--- src/rtl/shift_reg_pkg.sv ---
// shift_reg_pkg: shared state encoding and default width for the shift register controller
package shift_reg_pkg;
  localparam int N_DEF = 4;
  typedef enum logic [1:0] {
    IDLE    = 2'd0,
    SHIFT   = 2'd1,
    CAPTURE = 2'd2,
    DONE    = 2'd3
  } state_t;
endpackage

--- src/rtl/bit_down_counter.sv ---
// bit_down_counter: loadable down-counter with enable and zero/one flags
module bit_down_counter #(
  parameter int W = 3
) (
  input  logic         clk,
  input  logic         rst,
  input  logic         load,
  input  logic         en,
  input  logic [W-1:0] value,
  output logic         zero,
  output logic         one
);
  logic [W-1:0] cnt;
  // Saturates at zero so the count never wraps.
  always_ff @(posedge clk or negedge rst)
    if (!rst) cnt <= '0;
    else if (load) cnt <= value;
    else if (en && cnt != '0) cnt <= cnt - 1'b1;
  assign zero = cnt == '0;
  assign one  = cnt == W'(1);
endmodule

--- src/rtl/shift_reg_ctrl.sv ---
// shift_reg_ctrl: serialises a handshaked word MSB-first into a shift register and checks the loopback
module shift_reg_ctrl
  import shift_reg_pkg::*;
#(
  parameter int N  = N_DEF,
  parameter int CW = $clog2(N + 1)
) (
  input  logic         clk,
  input  logic         rst,
  input  logic         in_valid,
  output logic         in_ready,
  input  logic [N-1:0] in_data,
  input  logic         pause,
  output logic         sr_ce,
  output logic         sr_d,
  input  logic [N-1:0] sr_q,
  output logic         busy,
  output logic         done,
  output logic [N-1:0] rdata,
  output logic         match
);
  localparam logic [CW-1:0] N_LOAD = CW'(N);
  state_t       state;
  logic [N-1:0] word, shadow;
  logic         accept, step, cnt_zero, cnt_one;
  assign accept = state == IDLE && in_valid;
  assign step   = state == SHIFT && !pause;
  bit_down_counter #(.W(CW)) u_cnt (
    .clk   (clk),
    .rst   (rst),
    .load  (accept),
    .en    (step),
    .value (N_LOAD),
    .zero  (cnt_zero),
    .one   (cnt_one)
  );
  always_ff @(posedge clk or negedge rst)
    if (!rst) begin
      state  <= IDLE;
      word   <= '0;
      shadow <= '0;
      rdata  <= '0;
      match  <= 1'b0;
    end else begin
      case (state)
        IDLE:
          if (in_valid) begin
            word   <= in_data;
            shadow <= in_data;
            state  <= SHIFT;
          end
        SHIFT:
          if (!pause) begin
            word <= word << 1;
            if (cnt_one || cnt_zero) state <= CAPTURE;
          end
        CAPTURE: begin
          rdata <= sr_q;
          match <= sr_q == shadow;
          state <= DONE;
        end
        default: state <= IDLE;
      endcase
    end
  assign in_ready = state == IDLE;
  assign busy     = state != IDLE;
  assign done     = state == DONE;
  assign sr_ce    = step;
  assign sr_d     = word[N-1];
endmodule

--- config.mk ---
export PLATFORM = asap7
export DESIGN_NAME = shift_reg_ctrl
export DESIGN_NICKNAME = d
export VERILOG_FILES = /design/src/rtl/shift_reg_pkg.sv /design/src/rtl/bit_down_counter.sv /design/src/rtl/shift_reg_ctrl.sv
export SDC_FILE = /design/constraint.sdc
export NUM_CORES = 1
export LEC_CHECK = 0
export ABC_AREA = 0
export BUFFER_PORTS_ARGS = -buffer_cell BUFx4_ASAP7_75t_R
export CAP_MARGIN = 10
export CORE_UTILIZATION = 48
export CORNER = WC
export DETAILED_ROUTE_END_ITERATION = 10
export GPL_TIMING_DRIVEN = 0
export PLACE_DENSITY = 0.82
export SETUP_SLACK_MARGIN = 5.0
export SLEW_MARGIN = 15
export SYNTH_ARGS = -nofsm -noshare
export SYNTH_HDL_FRONTEND = slang
export SYNTH_SLANG_ARGS = --single-unit
--- constraint.sdc ---
# times in ps, capacitances in fF
create_clock -name clk -period 345 [get_ports clk]
set_input_delay 51.75 -clock clk [delete_from_list [all_inputs] [get_ports clk]]
set_output_delay 51.75 -clock clk [all_outputs]
set_load 0.5 [all_outputs]
==> results of run 1 <==
-- stage by stage --
step | TNS [ps] | power [W]
floorplan | 0 | 0.000183
global placement | 0 | 0.000215
detailed placement | 0 | 0.000218
CTS | -7.37 | 0.000267
global route | -70.5 | 0.000292
finish | -10.5 | 0.000282
-- worst max-delay path by stage --
stage	to	slack, ps	cells after the start
5_1_grt	word[2]	-13	7
2_1_floorplan	u_cnt.cnt[1]	20	5
3_5_place_dp	word[0]	5	5
6_report	word[2]	-6	7
3_3_place_gp	word[0]	8	5
4_1_cts	sr_ce	-3	4
-- flip-flops by register name, indices dropped and copies added (netlist names) --
signal	cells
match	1
rdata	4
shadow	4
state	2
u_cnt.cnt	3
word	4
-- power by group --
group / total (W) / internal, W / switching, W / leakage [nW]
clock network: 0.0000294 / 0.0000146 / 0.0000148 / 6.13
registers: 0.0000982 / 0.0000795 / 0.0000187 / 41.6
logic: 0.000155 / 0.0000925 / 0.0000623 / 154
-- cells in the mapped netlist (all sizes together) --
master     instances
AND2               1
AND3               3
AND4               2
AO21               8
AO32               3
AOI21              3
AOI221             2
BUF                4
DFFASRHQN         18
INV               11
NAND2              3
NOR2              12
NOR3               1
OA21               3
OA22               1
OAI21              1
TIEHI              1
XOR2               4
-- timing repair --
| item | 4_1_cts | 5_1_grt |
|---|---|---|
| resized for setup | 6 | 8 |
| hold endpoints to repair | 18 | 0 |
| endpoints found under the setup margin | 5 | 10 |
| setup buffers | 8 | 7 |
| hold buffers | 1 | 0 |
| pin swaps | 1 | 3 |
-- cell families after synthesis --
kind of cell	after synthesis
AOI/OAI and AO/OA	21
xor gates and xnor gates	4
buffers and inverters	15
DFF	18
other	1
and+or+nand+nor	22
-- critical path, cell delays in order, from the launching register on --
cell         delay [ps]
DFFASRHQNx1         110
BUFx3                45
NAND2x2              27
INVx5                15
BUFx6f               27
NAND2x2              35
NOR2x2               32
AOI221x1             26
-- routing by layer --
layer	wire length (um)	track usage
M7	0	0
M6	0	0
M5	13	0.0302
M4	15	0.0172
M3	136	0.141
M2	86	0.116
-- final cells by class --
class,instances,area [um2],share of cell area
flip-flops and latches,18,6.82,0.355
inverters,11,0.554,0.0289
repair buffers,37,3.62,0.188
clock buffers,4,0.394,0.0205
plain buffers,4,0.437,0.0228
tie cells,18,0.787,0.0410
well taps,36,1.05,0.0547
multi-input cells,47,5.54,0.289
==> impl_metrics.toml, run 1 <==
[run_status]
outcome = "complete, but fails checks"
violations = "setup timing"

[die]
die_h_um = 7.21
coreArea_um2 = 24.9
num_io_pins = 22
rows = 18
die-area_um2 = 52.0
initial_utilization = 0.522
die_w_um = 7.21

[routing]
drt_iter0_markers = 19
avgRoutedWirePerCell_um = 1.43
remaining_drc_errors = 0
drtAntennaViolNets = 0
first_pass_iters = 2
drt-total-wl_um = 251
via_per_inst = 5.41
vias = 947

[power_and_ir_drop]
ir_drop_v = 0.00624
p_leak_nw = 202
p_per_area_nw_per_um2 = 14700

[sta]
layout_min_cycle_time_ps = 351
finClkSkew_ps = 5.69
hold_violations = 0
tightest_slew_ps = 84.1
holdWs_ps = 7.14
layout_setup_ws_ps = -5.58
rsz0062_at_grt = "yes"
maxSlewHeadroom = 0.737
setup_violations = 3
finalCritPeriodShare = 1.02
fmax_mhz = 2850
slew_viol_final = 0

[yosys]
syn_inst = 81
syn_area_um2 = 13.0
synth_compound_area_frac = 0.183
synthSimpleGateAreaFrac = 0.166
synth_top_area_cell = "DFFASRHQNx1"
ys_seq_elements = 18
avgSynthCellArea_um2 = 0.161
seq_area_frac_synth = 0.524
yosysWarnings = 1
synth_comb_area_leader = "compound AO/OA/AOI/OAI gates"
synth.distinct_cells = 22
synth_top_area_share = 0.524
yosys-top-cells-area = "DFFASRHQNx1 52%, NOR2x1 8.1%, AO21x1 5.4%, XOR2x2 4.9%, INVx1 3.4%"
synth_xor_area_frac = 0.0493
yosys.area_share.adder = 0

[clock_network]
cts.htree.levels = 1
cts_tree = "built"
clk_latency_ps = 67
clkSinkCount = 18
cts_root_buf = "BUFx2"
numCtsBuffers = 3
path_clk_slew_ps = 48
clk_path_buf_depth = 2

[place]
place_ws_ps = 5.15
numPortBuffers = 21
dp_hpwl_um = 168
placed_area_um2 = 17.0
gp_congestion = 0.471
dp.cells = 155

[worst_setup_path]
critPathKind = "register to register"
crit_path_start = "state[1]"
reg2reg_depth = 7
path_max_fanout = 6
crit_arrival_ps = 387
reg2reg_from = "state[1]"
required_ps = 381
ff2ff_setup_slack_ps = -6
end_kind = "register"
worstReg2RegEnd = "word[2]"
start_kind = "register"

[global_route]
grt_use_total = 0.0624
grt_pass1_wl_um = 404
grt_pass1_vias = 944
grt_overflow_total = 0
grt_max_degree = 19

[cells_and_area]
diodes = 0
area_growth_pct = 47.5
nets = 152
fin_cells = 175
n_fill_cell = 123
final_core_util = 0.770
final_cell_mix = "18 x BUFx4, 18 x DFFASRHQNx1, 18 x TIEHIx1, 15 x BUFx2, 9 x INVx1"
drive_gt1_frac = 0.460
design_area_um2 = 19.2

[hold_path]
min_path_type = "primary input to async pin"

[flow_run]
max_cap_violations = 0
No activity file was read; power rests on OpenSTA's default activity.
==> run 2, diff against run 1 <==
--- a/config.mk
+++ b/config.mk
@@ -11,7 +11,6 @@
 export CORE_UTILIZATION = 48
 export CORNER = WC
 export DETAILED_ROUTE_END_ITERATION = 10
-export GPL_TIMING_DRIVEN = 0
 export PLACE_DENSITY = 0.82
 export SETUP_SLACK_MARGIN = 5.0
 export SLEW_MARGIN = 15
==> impl_metrics.toml, run 2 (same netlist as run 1, synthesis figures left out) <==
[cells_and_area]
final_cell_mix = "19 x BUFx4, 18 x DFFASRHQNx1, 18 x TIEHIx1, 14 x BUFx2, 10 x NOR2x1"
n_fill_cell = 106
multi_input_area_um2 = 5.42
mostFrequentLayoutCell = "BUFx4"
design_area_um2 = 18.4
fin_cells = 169
nets = 146
top_regs = "rdata: 4 flops, shadow: 4 flops, word: 4 flops"
area_growth_pct = 41.7
diodes = 0
drive_gt1_frac = 0.421
seq_area_um2 = 6.82

[sta]
rsz0062_at_grt = "yes"
finalCritPeriodShare = 0.992
holdWs_ps = 8.55
maxSlewHeadroom = 0.731
tightest_slew_ps = 86.1
tns_ps = 0
setup_violations = 0
slew_viol_final = 0
layout_min_cycle_time_ps = 342
finClkSkew_ps = 5.58
fmax_mhz = 2920
hold_violations = 0

[place]
numPortBuffers = 21
dp_hpwl_um = 168
dp.cells = 154
placed_area_um2 = 16.7
gp_congestion = 0.470

[worst_setup_path]
crit_cells = 4
reg2reg_depth = 6
endpoint = "in_ready"
crit_chain = "BUFx3 > NAND2x2 > INVx5 > BUFx6f"
required_ps = 293
critPathTopFamily = "flip-flops"
crit_path_start = "state[1]"
critPathKind = "register to primary output"
critPathBufInv = 3
critical-path-slowest-cell = "DFFASRHQNx1"
path_max_fanout = 3
crit_arrival_ps = 291
reg2reg_from = "state[1]"
end_kind = "primary output"
worstReg2RegEnd = "u_cnt.cnt[1]"
ff2ff_setup_slack_ps = 14
start_kind = "register"
cpPeakStageDelay_ps = 109

[power_and_ir_drop]
ir_drop_v = 0.00716
combPwrFrac = 0.517
power.switching_w = 0.0000899
p_int_w = 0.000175
finalPower_w = 0.000265
p_sw_frac = 0.339
p_leak_nw = 185
p_clk_frac = 0.111
p_per_area_nw_per_um2 = 14400
power_frac_seq = 0.372

[routing]
via_per_inst = 5.51
remaining_drc_errors = 0
drt-total-wl_um = 231
first_pass_iters = 2
drt_iter0_markers = 3
drtAntennaViolNets = 0
avgRoutedWirePerCell_um = 1.37
vias = 932

[clock_network]
cts_root_buf = "BUFx2"
clkSinkCount = 18
clk_path_buf_depth = 2
numCtsBuffers = 3
path_clk_slew_ps = 49
cts_tree = "built"
cts.htree.levels = 1
clk_latency_ps = 65

[die]
num_io_pins = 22
die_h_um = 7.21
coreArea_um2 = 24.9
die_w_um = 7.21
initial_utilization = 0.522
die-area_um2 = 52.0
rows = 18

[flow_run]
max_cap_violations = 0

[hold_path]
min_path_type = "primary input to async pin"

[run_status]
outcome = "complete, no violations"

[global_route]
grt_use_total = 0.0547
grt_overflow_total = 0
grt_pass1_wl_um = 366
grt_pass1_vias = 856
grt_max_degree = 19
## run 2: changes by cell type in the layout (fill, tap and decap cells not counted), sizes merged
| cell | delta |
|---|---|
| BUF | -6 |
## run 2: power groups by stage
| stage | Clock (W) | Sequential [W] | Combinational (W) |
|---|---|---|---|
| global placement | 0 | 0.000101 | 0.000110 |
| global route | 0.0000308 | 0.0000998 | 0.000144 |
| CTS | 0.0000293 | 0.0000984 | 0.000124 |
| floorplan | 0 | 0.0000987 | 0.0000847 |
| detailed placement | 0 | 0.000101 | 0.000112 |
| finish | 0.0000293 | 0.0000985 | 0.000137 |
## run 2: what timing repair did
action | 4_1_cts | 5_1_grt
resized for setup | 5 | 5
hold endpoints to repair | 18 | 0
hold buffers | 1 | 0
setup endpoints to repair | 4 | 6
setup buffers | 2 | 8
pin swaps | 1 | 4
gates cloned | 0 | 0
## run 2: cell type report
| type | instances | area share |
|---|---|---|
| Tap cell | 36 | 0.0569 |
| Clock buffer | 4 | 0.0213 |
| Inverter | 11 | 0.0300 |
| Timing Repair Buffer | 35 | 0.185 |
| Tie cell | 18 | 0.0427 |
| Multi-Input combinational cell | 47 | 0.294 |
| Sequential cell | 18 | 0.370 |
## run 2: how the worst min path moves through the flow
stage / slack (ps) / endpoint / cells after the start
6_report: 9 / rdata[1] / 2
5_1_grt: 8 / rdata[1] / 2
4_1_cts: 10 / rdata[1] / 2
3_5_place_dp: 68 / rdata[1] / 1
3_3_place_gp: 68 / rdata[0] / 1
2_1_floorplan: 24 / match / 0
## run 2: metal layers
metal | vias up | GRT usage | share of wire | wire length, um
M1 | 351 | - | - | -
M2 | 511 | 0.120 | 0.38 | 87
M3 | 58 | 0.113 | 0.51 | 117
M4 | 12 | 0.0189 | 0.082 | 19
M5 | 0 | 0.0159 | 0.030 | 7
M6 | 0 | 0 | 0 | 0
M7 | - | 0 | 0 | 0
## run 2: stage by stage
stage / util / setup slack [ps]
2_1_floorplan: - / 20.0
3_3_place_gp: 0.671 / 19.7
3_5_place_dp: 0.671 / 12.2
4_1_cts: 0.709 / -0.558
5_1_grt: 0.740 / -5.86
6_report: 0.740 / 2.62
==> run 3, diff against run 2 <==
--- a/config.mk
+++ b/config.mk
@@ -8,6 +8,7 @@
 export ABC_AREA = 0
 export BUFFER_PORTS_ARGS = -buffer_cell BUFx4_ASAP7_75t_R
 export CAP_MARGIN = 10
+export CORE_MARGIN = 2.5
 export CORE_UTILIZATION = 48
 export CORNER = WC
 export DETAILED_ROUTE_END_ITERATION = 10
==> constraint.sdc (replaced) <==
# times in ps, capacitances in fF
create_clock -name clk -period 345 [get_ports clk]
set_input_delay 51.75 -clock clk [delete_from_list [all_inputs] [get_ports clk]]
set_output_delay 51.75 -clock clk [all_outputs]
set_load 5 [all_outputs]
==> impl_metrics.toml, run 3 (same netlist as run 1, synthesis figures left out) <==
[sta]
slew_viol_final = 0
rsz0062_at_grt = "yes"
tightest_slew_ps = 84.7
fmax_mhz = 2820
hold_violations = 0
finClkSkew_ps = 5.83
finalCritPeriodShare = 1.03
maxSlewHeadroom = 0.735
layout_setup_ws_ps = -9.02
setup_violations = 4
layout_min_cycle_time_ps = 354

[worst_setup_path]
end_kind = "primary output"
crit_arrival_ps = 302
start_kind = "register"
required_ps = 293
path_max_fanout = 4
critPathKind = "register to primary output"

[place]
dp_hpwl_um = 203
gp_congestion = 0.460
numPortBuffers = 21
dp.cells = 154

[cells_and_area]
drive_gt1_frac = 0.400
seq_area_um2 = 6.82
area_growth_pct = 39.8
n_fill_cell = 125
nets = 143
top_regs = "rdata: 4 flops, shadow: 4 flops, word: 4 flops"
diodes = 0
final_cell_mix = "18 x BUFx4, 18 x DFFASRHQNx1, 18 x TIEHIx1, 11 x NOR2x1, 10 x BUFx2"
fin_cells = 166
multi_input_area_um2 = 5.37

[global_route]
grt_max_degree = 19
grt_pass1_wl_um = 405
grt_overflow_total = 0
grt_pass1_vias = 839
grt_use_total = 0.0308

[clock_network]
clk_path_buf_depth = 2
numCtsBuffers = 3
clkSinkCount = 18
cts.htree.levels = 1
cts_tree = "built"
cts_root_buf = "BUFx2"
clk_latency_ps = 66
path_clk_slew_ps = 48

[routing]
avgRoutedWirePerCell_um = 1.57
wl_m4_um = 29
drt-total-wl_um = 261
dr_wl_m3_um = 128
wl_m2_um = 87
drt_iter0_markers = 10
vias = 907
remaining_drc_errors = 0
first_pass_iters = 4
via_per_inst = 5.46
drtAntennaViolNets = 0

[run_status]
outcome = "complete, but fails checks"
violations = "setup timing"

[power_and_ir_drop]
combPwrFrac = 0.550
p_sw_frac = 0.391
p_leak_nw = 180
power.switching_w = 0.000111
p_per_area_nw_per_um2 = 15600
power_frac_seq = 0.347
ir_drop_v = 0.00713
p_int_w = 0.000173
finalPower_w = 0.000284
p_clk_frac = 0.103

[die]
rows = 18
initial_utilization = 0.522
num_io_pins = 22
die-area_um2 = 104
die_h_um = 10.2
die_w_um = 10.2
coreArea_um2 = 24.9

[hold_path]
min_path_type = "primary input to async pin"

[flow_run]
max_cap_violations = 0
-- run 3: critical path: stages (launching register included) --
cell and delay [ps]:
DFFASRHQNx1 109, BUFx3 46, NAND2x2 28, BUFx4 51
-- run 3: timing repair --
item / CTS / global route
setup buffers: 3 / 4
setup endpoints to repair: 5 / 6
pin swaps: 2 / 2
cloned: 0 / 0
hold buffers: 1 / 0
hold endpoints to repair: 18 / 0
resized for setup: 11 / 1
-- run 3: area by class of cell --
| type | instances | share of cell area |
|---|---|---|
| clock buffers | 4 | 0.0216 |
| well taps | 36 | 0.0577 |
| repair buffers | 32 | 0.177 |
| multi-input cells | 47 | 0.295 |
| inverters | 11 | 0.0304 |
| tie cells | 18 | 0.0433 |
| flip-flops and latches | 18 | 0.375 |
-- run 3: final timing paths --
check | from | to | slack, ps | cells after the start
max | state[1] | busy | -9 | 3
min | rst | rdata[1] | 8 | 2
max reg2reg | state[1] | word[2] | 12 | 6
min reg2reg | shadow[3] | shadow[3] | 87 | 1
max in group asynchronous | rst | shadow[3] | 309 | 2
min in group clk | in_data[0] | shadow[0] | 21 | 2
-- run 3: routing by layer --
metal,part of all wire,vias up,global-route usage
M4,0.11,15,0.0194
M3,0.49,51,0.0592
M5,0.061,0,0.0116
M2,0.33,496,0.0606
M6,0,0,0
M7,0,-,0
M1,-,345,-
-- run 3: per-stage QoR --
step / util / hold WS [ps] / TNS, ps / setup slack, ps / instance area [um2]
finish: 0.730 / 7.53 / -25.1 / -9.02 / 18.2
global route: 0.730 / 6.38 / -69.1 / -19.3 / 18.2
CTS: 0.716 / 8.75 / -17.1 / -5.18 / 17.8
detailed placement: 0.671 / 67.8 / 0 / 7.52 / 16.7
global placement: 0.671 / 67.9 / 0 / 19.9 / 16.7
floorplan: - / 23.5 / 0 / 5.94 / 13.8
-- run 3: power groups by stage --
stage / registers, W / logic, W / clock network (W)
after floorplan: 0.0000987 / 0.000107 / 0
after detailed placement: 0.000101 / 0.000136 / 0
after global placement: 0.000101 / 0.000134 / 0
after global routing: 0.000101 / 0.000163 / 0.0000308
final: 0.0000987 / 0.000156 / 0.0000293
after CTS: 0.0000986 / 0.000152 / 0.0000294
